--- config.mk ---
export PLATFORM = ihp-sg13g2
export DESIGN_NAME = mu0_core_flat
export DESIGN_NICKNAME = d
export VERILOG_FILES = /design/src/rtl/mu0_core_if.sv /design/src/rtl/mu0_core.sv /design/src/flat_wrapper.sv
export SDC_FILE = /design/constraint.sdc
export NUM_CORES = 1
export LEC_CHECK = 0
export ABC_AREA = 1
export BUFFER_PORTS_ARGS = -buffer_cell sg13g2_buf_4
export CAP_MARGIN = 20
export CORE_UTILIZATION = 56
export DETAILED_ROUTE_END_ITERATION = 12
export GPL_TIMING_DRIVEN = 0
export MAX_ROUTING_LAYER = Metal4
export PLACE_DENSITY = 0.82
export SKIP_CTS_REPAIR_TIMING = 1
export SYNTH_ARGS = -nofsm -noshare
export SYNTH_HDL_FRONTEND = slang
export SYNTH_SLANG_ARGS = --single-unit
--- constraint.sdc ---
create_clock -name clk -period 2.7 [get_ports clk]
set_input_delay 0.27 -clock clk [delete_from_list [all_inputs] [get_ports clk]]
set_output_delay 0.27 -clock clk [all_outputs]
set_load 0.02 [all_outputs]
--- src/rtl/mu0_core_if.sv ---
// Memory bus between the MU0 core and memory_32x16.
// Reads are combinational: mem_rdata follows mem_addr within the same cycle.
// A write commits on the rising clock edge while memrq=1 and rw=0.
interface mu0_core_if;
    logic [11:0] mem_addr;
    logic [15:0] mem_wdata;
    logic [15:0] mem_rdata;
    logic        memrq;
    logic        rw;

    modport master (
        output mem_addr,
        output mem_wdata,
        output memrq,
        output rw,
        input  mem_rdata
    );

    modport slave (
        input  mem_addr,
        input  mem_wdata,
        input  memrq,
        input  rw,
        output mem_rdata
    );
endinterface

--- src/rtl/mu0_core.sv ---
// MU0 accumulator processor core: fetch/execute controller and datapath.
// Runs the 8-instruction MU0 ISA at two cycles per instruction until STP.
//
//   state  | meaning
//   -------+-----------------------------------------------------------
//   IDLE   | after reset, memory idle, waits for run
//   FETCH  | reads [PC] into IR, PC increments
//   EXEC   | decodes IR, addresses [S], performs the operation
//   HALT   | stopped after STP (or illegal opcode), left only by rst
module mu0_core #(
    parameter logic [11:0] RESET_PC        = 12'h000,
    parameter bit          HALT_ON_ILLEGAL = 1'b0
) (
    input  logic          clk,
    input  logic          rst,
    input  logic          run,
    mu0_core_if.master    bus,
    output logic          halted,
    output logic [15:0]   acc_out,
    output logic [11:0]   pc_out
);

    typedef enum logic [1:0] {
        ST_IDLE  = 2'd0,
        ST_FETCH = 2'd1,
        ST_EXEC  = 2'd2,
        ST_HALT  = 2'd3
    } state_t;

    localparam logic [3:0] OP_LDA = 4'h0;
    localparam logic [3:0] OP_STO = 4'h1;
    localparam logic [3:0] OP_ADD = 4'h2;
    localparam logic [3:0] OP_SUB = 4'h3;
    localparam logic [3:0] OP_JMP = 4'h4;
    localparam logic [3:0] OP_JGE = 4'h5;
    localparam logic [3:0] OP_JNE = 4'h6;
    localparam logic [3:0] OP_STP = 4'h7;

    state_t      state;
    state_t      state_next;
    logic [11:0] pc;
    logic [11:0] pc_next;
    logic [15:0] ir;
    logic [15:0] ir_next;
    logic [15:0] acc;
    logic [15:0] acc_next;

    logic [3:0]  opcode;
    logic [11:0] operand;
    logic        mem_req;
    logic        mem_rw;
    logic [11:0] mem_addr;

    assign opcode  = ir[15:12];
    assign operand = ir[11:0];

    // State and datapath registers; reset clears everything immediately so a
    // write in progress is dropped before its clock edge arrives.
    always_ff @(posedge clk or posedge rst) begin
        if (rst) begin
            state <= ST_IDLE;
            pc    <= RESET_PC;
            ir    <= 16'h0000;
            acc   <= 16'h0000;
        end else begin
            state <= state_next;
            pc    <= pc_next;
            ir    <= ir_next;
            acc   <= acc_next;
        end
    end

    // Next-state, datapath update and memory control decode. Memory outputs
    // depend only on registered state so the address is stable all cycle.
    always_comb begin
        state_next = state;
        pc_next    = pc;
        ir_next    = ir;
        acc_next   = acc;
        mem_req    = 1'b0;
        mem_rw     = 1'b1;
        mem_addr   = pc;

        case (state)
            ST_IDLE: begin
                if (run) begin
                    state_next = ST_FETCH;
                end
            end

            ST_FETCH: begin
                mem_req    = 1'b1;
                ir_next    = bus.mem_rdata;
                pc_next    = pc + 12'd1;
                state_next = ST_EXEC;
            end

            ST_EXEC: begin
                mem_addr   = operand;
                state_next = ST_FETCH;
                case (opcode)
                    OP_LDA: begin
                        mem_req  = 1'b1;
                        acc_next = bus.mem_rdata;
                    end
                    OP_STO: begin
                        mem_req = 1'b1;
                        mem_rw  = 1'b0;
                    end
                    OP_ADD: begin
                        mem_req  = 1'b1;
                        acc_next = acc + bus.mem_rdata;
                    end
                    OP_SUB: begin
                        mem_req  = 1'b1;
                        acc_next = acc - bus.mem_rdata;
                    end
                    OP_JMP: begin
                        pc_next = operand;
                    end
                    OP_JGE: begin
                        if (!acc[15]) begin
                            pc_next = operand;
                        end
                    end
                    OP_JNE: begin
                        if (acc != 16'h0000) begin
                            pc_next = operand;
                        end
                    end
                    OP_STP: begin
                        state_next = ST_HALT;
                    end
                    default: begin
                        // Opcodes 8..F: no memory access; either stop or fall through.
                        if (HALT_ON_ILLEGAL) begin
                            state_next = ST_HALT;
                        end
                    end
                endcase
            end

            ST_HALT: begin
                state_next = ST_HALT;
            end

            default: begin
                state_next = ST_IDLE;
            end
        endcase
    end

    assign bus.mem_addr  = mem_addr;
    assign bus.mem_wdata = acc;
    assign bus.memrq     = mem_req;
    assign bus.rw        = mem_rw;

    assign halted  = (state == ST_HALT);
    assign acc_out = acc;
    assign pc_out  = pc;

endmodule

--- src/flat_wrapper.sv ---
// flat-port wrapper written by rule: the top's interface ports become plain ports
module mu0_core_flat 
#(
    parameter logic [11:0] RESET_PC        = 12'h000,
    parameter bit          HALT_ON_ILLEGAL = 1'b0
)
  (clk, rst, run, halted, acc_out, pc_out, bus_mem_addr, bus_mem_wdata, bus_memrq, bus_rw, bus_mem_rdata);
  mu0_core_if bus_i ();
  input  logic clk;
  input  logic rst;
  input  logic run;
  output logic halted;
  output logic [15:0] acc_out;
  output logic [11:0] pc_out;
  output wire logic [$bits(bus_i.mem_addr)-1:0] bus_mem_addr;
  output wire logic [$bits(bus_i.mem_wdata)-1:0] bus_mem_wdata;
  output wire logic [$bits(bus_i.memrq)-1:0] bus_memrq;
  output wire logic [$bits(bus_i.rw)-1:0] bus_rw;
  input wire logic [$bits(bus_i.mem_rdata)-1:0] bus_mem_rdata;
  assign bus_mem_addr = bus_i.mem_addr;
  assign bus_mem_wdata = bus_i.mem_wdata;
  assign bus_memrq = bus_i.memrq;
  assign bus_rw = bus_i.rw;
  assign bus_i.mem_rdata = bus_mem_rdata;
  mu0_core #(.RESET_PC(RESET_PC), .HALT_ON_ILLEGAL(HALT_ON_ILLEGAL)) u_core (.clk(clk), .rst(rst), .run(run), .bus(bus_i), .halted(halted), .acc_out(acc_out), .pc_out(pc_out));
endmodule
* Word-level counts from Yosys, hierarchy flattened
Cells that the tools add are included.
W data, S select, Z words.
** Cells by class
- Add/sub/neg operators :: 3
- Equality and inequality tests :: 14
- Multiplexer cells :: 13
- Reductions and logical operators :: 8
** Operator list (count)
- $pmux W16 S3 :: 1
- $mux W12 :: 3
- $pmux W12 S3 :: 1
- $pmux W12 S2 :: 1
- $add A16 B16 Y16 :: 1
- $eq A4 B3 Y1 const B :: 4
- $reduce_bool A16 Y1 :: 1
- $sub A16 B16 Y16 :: 1
- $add A12 B1 Y12 const B :: 1
- $eq A4 B2 Y1 const B :: 2
- $pmux W2 S4 :: 1
- $eq A2 B2 Y1 const B :: 2
- $eq A4 B1 Y1 const B :: 1
- $logic_not A4 Y1 :: 1
- $mux W2 :: 2
- $ne A4 B3 Y1 const B :: 1
- $reduce_and A4 Y1 :: 1
- $reduce_or A4 Y1 :: 1
- $mux W1 :: 3
- $ne A3 B2 Y1 const B :: 1
- $ne A3 B3 Y1 const B :: 1
- $reduce_bool A3 Y1 :: 1
- $eq A2 B1 Y1 const B :: 1
- $logic_not A2 Y1 :: 1
- 4 further kinds :: 4
** Word-level totals
- Bits in registers :: 46
- Bits of input ports :: 19
- Output and inout port bits :: 59

* Depth between registers and ports, before layout
Gate-level depths: netlist (run 1).
- Depth after elaboration :: 4
- Gate-level depth with buffers :: 27
- Depth with buffers taken out :: 27

* Worst setup path after synthesis (run 1)
Ideal clock, no wire load.
- Path kind :: flip-flop to flip-flop
- Start :: register u_core.ir[12]
- End :: register u_core.acc[15] (netlist: u_core.acc_out[15])
- Setup time :: 0.119 ns
- Data arrival time :: 1.873 ns
- Required time :: 2.581 ns
- Slack :: 0.708 ns
- Stages on the path, launching flop included :: 28
- Buffers on the path :: 1
- Path through :: dfrbpq_1 -> nand2_2 -> inv_2 -> nand2_2 -> buf_8 -> nand2_2 -> xnor2_1 -> xnor2_1 -> o21ai_1 -> nand2_2 -> nand2_2 -> nand2_2 -> nand2_2 -> nand3_1 -> nand2_2 -> nand2_2 -> nand2_2 -> nand3_1 -> nand2_2 -> nand3_1 -> nand2_2 -> nand3_1 -> nand2_2 -> nand2_2 -> nand2_1 -> nand3_1 -> nand2_1 -> nand2_2
** RTL lines
- start: declaration :: line mu0_core.sv:43 : logic [15:0] ir;
- start signal: assignment :: line mu0_core.sv:68 : ir <= ir_next;
- end signal: assignment :: line mu0_core.sv:69 : acc <= acc_next;
- end: declaration :: line mu0_core.sv:45 : logic [15:0] acc;

==> metrics.txt, run 1 <==
Pwr Density about 500 nW/um2; Hold Path Class input port to flip-flop; post-route cell area about 7300 um2; Crit path largest cell delay approximately 240 ps; Root Buffer buf_4; Startpoint Class flip-flop; final WL 13.0 mm; CTS sink count 46; internal power ~2300 uW; CP required about 2800 ps; worst slew pin tran approximately 250 ps; router iterations before antenna repair 4; Placed Area 7180 um2; kind of critical path flip-flop to flip-flop; worst-path maximum fanout 8; commonest non-fill, non-tap cell in the layout buf_4; tap cells 0; Metal4 wire length 1.11 mm; final period utilization roughly nine tenths; WP data arrival ~2500 ps; Synth Register Bits between 40 and 50; Combinational Power Share between 50% and 60%; final critical-path required period roughly 2400 ps; Synth Warn # 1; post-synthesis sequential area ratio between 30% and 40%; clock share of power under 10%; Final Setup Violations 0; CTS tree built; final hold vios 0; CP dominant cell by count nand2_2; Place WS approximately 260 ps; Metal2 WL ~6.5 mm; setup ws final roughly 310 ps; # DRC 0; GR Util All Layers 13.6%; initial antenna violation count 0; Via Count 3417; post-route setup TNS 0 ps; fin. max-slew vios 0; Inst Count DP about 580; run status finished, final reports clean; Iter 0 DRT Violations around 350; non-filler instance count after layout a little under 600; vias in the first global route about 3400; post-synthesis average cell area 12.4 um2; Congestion Overflow GR 0; Mapped Area ~6000 um2; max-fanout violation count 0; P_leak 0.217 uW; antenna cells 0; post-route ant nets 0; Worst Skew 4.88 ps; Worst path slowest cell dfrbpq_1; routability cong. approximately 0.62; Max VDD drop around 0.0044 V; layout cell share with drive strength beyond 1 between 10% and 20%; CTS Buf Count 9; crit path capture type flip-flop; Initial Util 58.8%; Metal3 Routed Length between 5 and 6 mm; Post-Syn Nets slightly below 500; P_sw roughly 1400 uW; input/output buffers 77; Vias per Instance slightly below 6; row cnt 26; die width 138 um; Post-Syn Instances between 400 and 500; Max-cap violations 0; sw frac a little under two fifths; unrepaired setup endpoints after global routing false; I/O Pins approximately 80; die area between 15000 and 20000 um2; fin nets approximately 600; core footprint about 10000 um2; most frequent cells in the layout buf_4, nand2_1, inv_1, o21ai_1, buf_1; DP Wirelength between 10 and 15 mm; first-pass GRT wire length 21.4 mm; post-synth top area cell dfrbpq_1; area share of the largest cell type after synthesis 38.1%; Max clock buf depth 2; Layout area overhead 24.0%; Reg power frac about two fifths; Clk pin slew, worst setup/hold paths 50 ps; Clock Latency Late Sink between 200 and 250 ps; CTS H-tree depth 3; worst rel slew slack approximately 90%; Min Hold Slack about 230 ps; average routed wire per standard cell 22.2 um; largest cells by area after synthesis dfrbpq_1, o21ai_1, nand2_1; top_reg_cell synth dfrbpq_1; pin count of the biggest net entering global routing 9; post-synthesis cell type count 26; Max Clk Rate between 0.4 and 0.5 GHz; height of the die 138 um
## worst max-delay path, delay by kind of cell (launching register included)
family / cells / cell delay (ps)
buffers and inverters: 3 / 250
AND/OR/NAND/NOR: 22 / 1370
XOR/XNOR: 2 / 230
AO/OA/AOI/OAI: 1 / 160
flip-flops: 1 / 240
## cells by family after synthesis
family                 after synthesis  share of synthesized area [%]
AO/OA/AOI/OAI                      115                           18.4
XOR/XNOR                            25                           6.14
buffers and inverters              107                           11.1
flip-flops                          46                           38.1
multiplexers                         3                          0.921
AND/OR/NAND/NOR                    181                           25.3
## cells in the mapped netlist (all sizes together), types with 4 or more instances
library cell / number
nand3: 19
inv: 77
a21o: 5
o21ai: 69
a22oi: 7
nand4: 7
nor2: 36
nand2b: 10
xnor2: 21
nand2: 95
xor2: 4
nor2b: 9
buf: 30
dfrbpq: 46
a21oi: 34
## layout make-up
| type | count | area (um2) |
|---|---|---|
| Multi-Input combinational cell | 324 | 3000 |
| Fill cell | 500 | 2720 |
| Sequential cell | 46 | 2250 |
| Timing Repair Buffer | 99 | 1280 |
| Inverter | 77 | 421 |
| Buffer | 30 | 234 |
| Clock buffer | 9 | 131 |
| Clock inverter | 2 | 10.9 |
## per-stage QoR
step / total power, uW / util [%]
floorplan: 2650 / -
global placement: 3290 / 70.0
detailed placement: 3380 / 71.5
CTS: 3680 / 72.9
global route: 3930 / 73.0
finish: 3660 / 73.0
## worst paths after layout
check	from	endpoint	cells past startpoint	slack (ps)
max in group asynchronous	rst	u_core.ir[12]	5	1620
worst min register to register	u_core.ir[5]	u_core.ir[5]	2	290
min in group asynchronous	rst	u_core.acc_out[13]	3	480
worst max-delay path	u_core.ir[12]	u_core.acc_out[15]	28	310
worst min-delay path	run	u_core.state[0]	2	230
worst max register to register	u_core.ir[12]	u_core.acc_out[15]	28	310
## registers in the layout, summed over array words and instances, names as in the netlist
register and count:
u_core.ir 16, u_core.acc_out 16, u_core.pc_out 12, u_core.state 2
## power groups by stage
stage	sequential (uW)	clock (uW)	combinational (uW)
floorplan	1560	0	1100
global placement	1490	0	1800
detailed placement	1510	0	1870
CTS	1500	295	1890
global route	1530	323	2080
finish	1490	286	1880
## layer usage
layer,part of all wire (%),global-route usage (%)
Metal3,41,13.7
Metal5,0,-
Metal4,8.5,0.829
Metal2,50,26.3
Note: power is estimated with default switching activity, not from simulation.
==> inputs of run 2 (changes only) <==
--- a/config.mk
+++ b/config.mk
@@ -8,11 +8,13 @@
 export ABC_AREA = 1
 export BUFFER_PORTS_ARGS = -buffer_cell sg13g2_buf_4
 export CAP_MARGIN = 20
-export CORE_UTILIZATION = 56
+export CELL_PAD_IN_SITES_DETAIL_PLACEMENT = 0
+export CELL_PAD_IN_SITES_GLOBAL_PLACEMENT = 1
+export CORE_UTILIZATION = 42
 export DETAILED_ROUTE_END_ITERATION = 12
 export GPL_TIMING_DRIVEN = 0
 export MAX_ROUTING_LAYER = Metal4
-export PLACE_DENSITY = 0.82
+export PLACE_DENSITY_LB_ADDON = 0.1
 export SKIP_CTS_REPAIR_TIMING = 1
 export SYNTH_ARGS = -nofsm -noshare
 export SYNTH_HDL_FRONTEND = slang
==> run 2 against run 1 <==
  * Wire length increased by 3.1%
  * Maximum frequency decreased by 1.1%
  * Worst hold slack about the same
  * Final cell count increased by 0.17%
  * Power about the same
  * Utilization decreased by 20 points
  * Register-to-register slack got worse by 30 ps
  * Flip-flop and latch count unchanged
  * Non-clock buffer count increased by 1
  * Largest cell class unchanged
  * Highest routed layer unchanged
==> metrics.txt, run 2 (synthesized netlist as in run 1, its figures left out) <==
Hold Path Class input port to flip-flop; final critical-path required period 2410 ps (+26.2 ps); CP top delay family simple AND/OR/NAND/NOR gates; fillers 844 (+69%); Max-cap violations 0 (unchanged); pin count of the biggest net entering global routing 9 (unchanged); Combinational Power Share 51.4% (about the same); CTS H-tree depth 3 (unchanged); Iter 0 DRT Violations 117 (-67%); Reg power frac 40.6% (-0.2 points); row cnt 31 (+19%); worst-path maximum fanout 8 (unchanged); clock share of power 8.0% (+0.2 points); run status finished, final reports clean; worst rel slew slack 89.0% (-1.1 points); fin. max-slew vios 0 (unchanged); Worst Skew 10.3 ps (+5.44 ps); Max VDD drop 0.00793 V (+79%); unrepaired setup endpoints after global routing false; antenna cells 0 (unchanged); routability cong. 0.606 (-3.0%); CP dominant cell by count nand2_2; CTS tree built; Worst path slowest cell dfrbpq_1; CP Buf/Inv Count 3 (unchanged); Root Buffer buf_4; Layout area overhead 24.3%; input/output buffers 77 (unchanged); router iterations before antenna repair 4 (unchanged); CTS Buf Count 9 (unchanged); initial antenna violation count 0 (unchanged); Reg2Reg Depth 28 (unchanged); WP data arrival 2540 ps (+30 ps); GR Util All Layers 11.1% (-2.6 points); Crit path largest cell delay 230 ps (about the same); core footprint 13800 um2 (+38%); final period utilization 89.3% (+0.97 points); post-route setup TNS 0 ps (unchanged); worst slew pin tran 276 ps (+27.7 ps); I/O Pins 78 (unchanged); DP Wirelength 11.0 mm (+1.8%); kind of critical path flip-flop to flip-flop; layout cell share with drive strength beyond 1 19.2% (+0.31 points); final hold vios 0 (unchanged); Max clock buf depth 2 (unchanged); most frequent cells in the layout buf_4, nand2_1, inv_1, o21ai_1, buf_1; Clk pin slew, worst setup/hold paths 50 ps (about the same); die width 154 um (+12%); Clock Latency Late Sink 230 ps (about the same); tap cells 0 (unchanged); Pwr Density 499 nW/um2 (-0.20%); R2R Setup Slk 290 ps (-30 ps); Final Setup Violations 0 (unchanged); Final Util 53.1% (-20 points); P_sw 1370 uW (-0.38%); Max Clk Rate 0.415 GHz (-1.1%); commonest non-fill, non-tap cell in the layout buf_4; P_leak 0.441 uW (+100%); first-pass GRT wire length 21.6 mm (+1.0%); Worst path depth 28 (unchanged); Congestion Overflow GR 0 (unchanged); max-fanout violation count 0 (unchanged); hold path depth 2 (unchanged); die area 23600 um2 (+24%); final WL 13.4 mm (+3.1%); Via Count 3315 (-3.0%); fin nets 607 (+0.17%); average routed wire per standard cell 22.9 um (+2.9%); sw frac 37.4% (-0.14 points); vias in the first global route 3451 (+1.8%); post-route ant nets 0 (unchanged); CP required 2830 ps (about the same); crit path capture type flip-flop; Vias per Instance 5.64 (-3.2%); Startpoint Class flip-flop; CTS sink count 46 (unchanged); Initial Util 42.7% (-16 points); internal power 2290 uW (+0.22%); # DRC 0 (unchanged); height of the die 154 um (+12%)
run 2: worst register-to-register path, delay by kind of cell (launching register included):
family	cells	stage delay, ps
buf+inv	3	240
compound gates	2	240
simple gates	23	1590
flops	1	230
run 2: per-layer routing:
metal | up-vias | routed length (um) | global-route usage (%)
Metal1 | 1769 | - | -
Metal2 | 1471 | 6960 | 20.5
Metal3 | 75 | 5830 | 12.1
Metal4 | 0 | 649 | 0.214
Metal5 | - | 0 | -
run 2: final timing paths:
| path | from | end |
|---|---|---|
| max in group asynchronous | rst | u_core.ir[8] |
| hold reg to reg | u_core.ir[0] | u_core.ir[0] |
| setup reg to reg | u_core.ir[12] | u_core.acc_out[15] |
| min in group asynchronous | rst | u_core.state[0] |
| hold / removal | run | u_core.state[0] |
| setup / recovery | u_core.ir[12] | u_core.acc_out[15] |
run 2: area by class of cell:
class / count / area, um2 / area share [%]
plain buffers: 30 / 234 / 3.19
clock buffers: 9 / 131 / 1.78
clock inverters: 2 / 10.9 / 0.148
inverters: 77 / 421 / 5.73
multi-input cells: 324 / 3010 / 40.9
flip-flops and latches: 46 / 2260 / 30.7
repair buffers: 100 / 1290 / 17.5
run 2: power groups by stage:
stage	Combinational (uW)	Clock (uW)	Sequential, uW
after floorplan	1100	0	1560
after global placement	1830	0	1500
after detailed placement	1880	0	1500
after CTS	1890	305	1490
after global routing	2090	333	1520
final	1880	295	1490
run 2: per-stage QoR:
stage	instance area [um2]	setup slack (ps)	power, uW	std cells	hold WS [ps]
after detailed placement	7180	223	3380	575	284
after CTS	7320	206	3680	586	221
final	7350	288	3660	588	232
after floorplan	5910	708	2650	477	268
after global placement	7030	419	3330	554	280
after global routing	7350	6.64	3950	588	207
==> inputs of run 3 (changes only) <==
--- a/config.mk
+++ b/config.mk
@@ -10,6 +10,7 @@
 export CAP_MARGIN = 20
 export CELL_PAD_IN_SITES_DETAIL_PLACEMENT = 0
 export CELL_PAD_IN_SITES_GLOBAL_PLACEMENT = 1
+export CORE_ASPECT_RATIO = 1.75
 export CORE_UTILIZATION = 42
 export DETAILED_ROUTE_END_ITERATION = 12
 export GPL_TIMING_DRIVEN = 0
==> run 3 against run 2 <==
  * Critical path depth fell by 1
  * Flip-flop and latch count did not move
  * Maximum frequency is 1.0% lower
  * Cell area up 0.94%
  * Final cell count is 0.17% lower
  * Highest routed layer unchanged
==> metrics.txt, run 3 (synthesized netlist as in run 1, its figures left out) <==
run status finished, final reports clean; Inst Count DP 575 (unchanged); CP top delay family simple AND/OR/NAND/NOR gates; post-route cell area 7420 um2 (+0.94%); CP Buf/Inv Count 2 (-1); max-fanout violation count 0 (unchanged); Hold Path Class input port to flip-flop; P_sw 1400 uW (+2.5%); fin nets 606 (-0.16%); die width 125 um (-19%); commonest non-fill, non-tap cell in the layout nand2_1; P_leak 0.439 uW (-0.32%); vias in the first global route 3358 (-2.7%); fillers 851 (+0.83%); Iter 0 DRT Violations 207 (+77%); Max VDD drop 0.00750 V (-5.4%); fin. max-slew vios 0 (unchanged); CTS tree built; worst rel slew slack 87.6% (-1.4 points); sw frac 36.7% (-0.63 points); # DRC 0 (unchanged); tap cells 0 (unchanged); Min Hold Slack 284 ps (+52.2 ps); height of the die 192 um (+25%); post-route setup TNS 0 ps (unchanged); routability cong. 0.612 (+0.97%); Combinational Power Share 49.5% (-1.9 points); Pwr Density 515 nW/um2 (+3.3%); die area 23900 um2 (+1.4%); final critical-path required period 2440 ps (+24.3 ps); Max-cap violations 0 (unchanged); CP dominant cell by count nand2_2; Vias per Instance 5.70 (+1.1%); Layout area overhead 25.4%; input/output buffers 77 (unchanged); worst-path maximum fanout 8 (unchanged); non-filler instance count after layout 587 (-0.17%); WP data arrival 2500 ps (-40 ps); Root Buffer buf_8; Via Count 3346 (+0.94%); crit path capture type flip-flop; final WL 14.1 mm (+4.6%); Reg power frac 39.2% (-1.4 points); final hold vios 0 (unchanged); CP required 2770 ps (-60 ps); Final Setup Violations 0 (unchanged); layout cell share with drive strength beyond 1 19.1% (-0.14 points); Final Util 53.6% (+0.50 points); internal power 2420 uW (+5.3%); clock share of power 11.3% (+3.3 points); worst slew pin tran 312 ps (+35.9 ps); kind of critical path flip-flop to flip-flop; core footprint 13800 um2 (unchanged); most frequent cells in the layout nand2_1, inv_1, buf_4, o21ai_1, buf_1; GR Util All Layers 11.8% (+0.78 points); Worst path slowest cell dfrbpq_1; router iterations before antenna repair 4 (unchanged); Congestion Overflow GR 0 (unchanged); post-route ant nets 0 (unchanged); CTS H-tree depth 3 (unchanged); Clock Latency Late Sink 180 ps (-50 ps); final period utilization 90.2% (+0.90 points); Max Clk Rate 0.410 GHz (-1.0%); Max clock buf depth 2 (unchanged); Placed Area 7180 um2 (unchanged); row cnt 41 (+32%); Crit path largest cell delay 210 ps (-20 ps); antenna cells 0 (unchanged); Worst Skew 3.56 ps (-6.75 ps); CTS Buf Count 9 (unchanged); first-pass GRT wire length 22.0 mm (+1.7%); Initial Util 42.7% (unchanged); Clk pin slew, worst setup/hold paths 30 ps (-20 ps); average routed wire per standard cell 24.0 um (+4.8%); initial antenna violation count 0 (unchanged); CTS sink count 46 (unchanged); I/O Pins 78 (unchanged); Startpoint Class flip-flop; pin count of the biggest net entering global routing 9 (unchanged); DP Wirelength 11.7 mm (+6.1%)
## run 3: path summary, 6_finish.rpt
check	start	to	slack, ps	depth (start not counted)
setup / recovery	u_core.ir[14]	u_core.acc_out[15]	260	27
hold / removal	run	u_core.state[0]	280	2
setup reg to reg	u_core.ir[14]	u_core.acc_out[15]	260	27
hold reg to reg	u_core.ir[3]	u_core.ir[3]	290	2
max in group asynchronous	rst	u_core.pc_out[10]	1310	6
min in group asynchronous	rst	u_core.pc_out[2]	480	3
## run 3: final cells by class
type                            instances  area (um2)  area share (%)
Clock inverter                          2        10.9           0.147
Timing Repair Buffer                   99        1280            17.2
Multi-Input combinational cell        324        3000            40.5
Sequential cell                        46        2260            30.4
Inverter                               77         421            5.68
Clock buffer                            9         212            2.86
Buffer                                 30         234            3.16
## run 3: metrics by stage
stage	setup slack (ps)	total power [uW]
detailed placement	234	3400
global placement	405	3340
CTS	219	3840
global route	-5.21	4080
finish	264	3820
floorplan	708	2650
## run 3: per-layer routing
layer / wire length, um / GRT usage (%)
Metal4: 445 / 0.301
Metal5: 0 / -
Metal3: 5170 / 11.0
Metal2: 8450 / 24.5
## run 3: worst register-to-register path, stage delays in order, from the launching register on
cell and delay [ps]:
dfrbpq_1 210, nor2_2 110, nand2_2 100, buf_8 90
buf_2 130, nand2_2 50, xnor2_1 110, xnor2_1 130
o21ai_1 170, nand2_2 80, nand2_2 50, nand2_2 60
nand2_2 50, nand3_1 100, nand2_2 60, nand2_2 50
nand2_2 40, nand3_1 110, nand2_2 70, nand3_1 110
nand2_2 50, nand3_1 100, nand2_2 60, nand2_2 40
nand2_1 40, nand3_1 70, nand2_1 50, nand2_2 40
## run 3: power by group through the flow
| stage | Combinational (uW) | Sequential (uW) | Clock (uW) |
|---|---|---|---|
| floorplan | 1100 | 1560 | 0 |
| global placement | 1840 | 1500 | 0 |
| detailed placement | 1890 | 1510 | 0 |
| CTS | 1900 | 1500 | 443 |
| global route | 2090 | 1530 | 467 |
| finish | 1890 | 1500 | 431 |
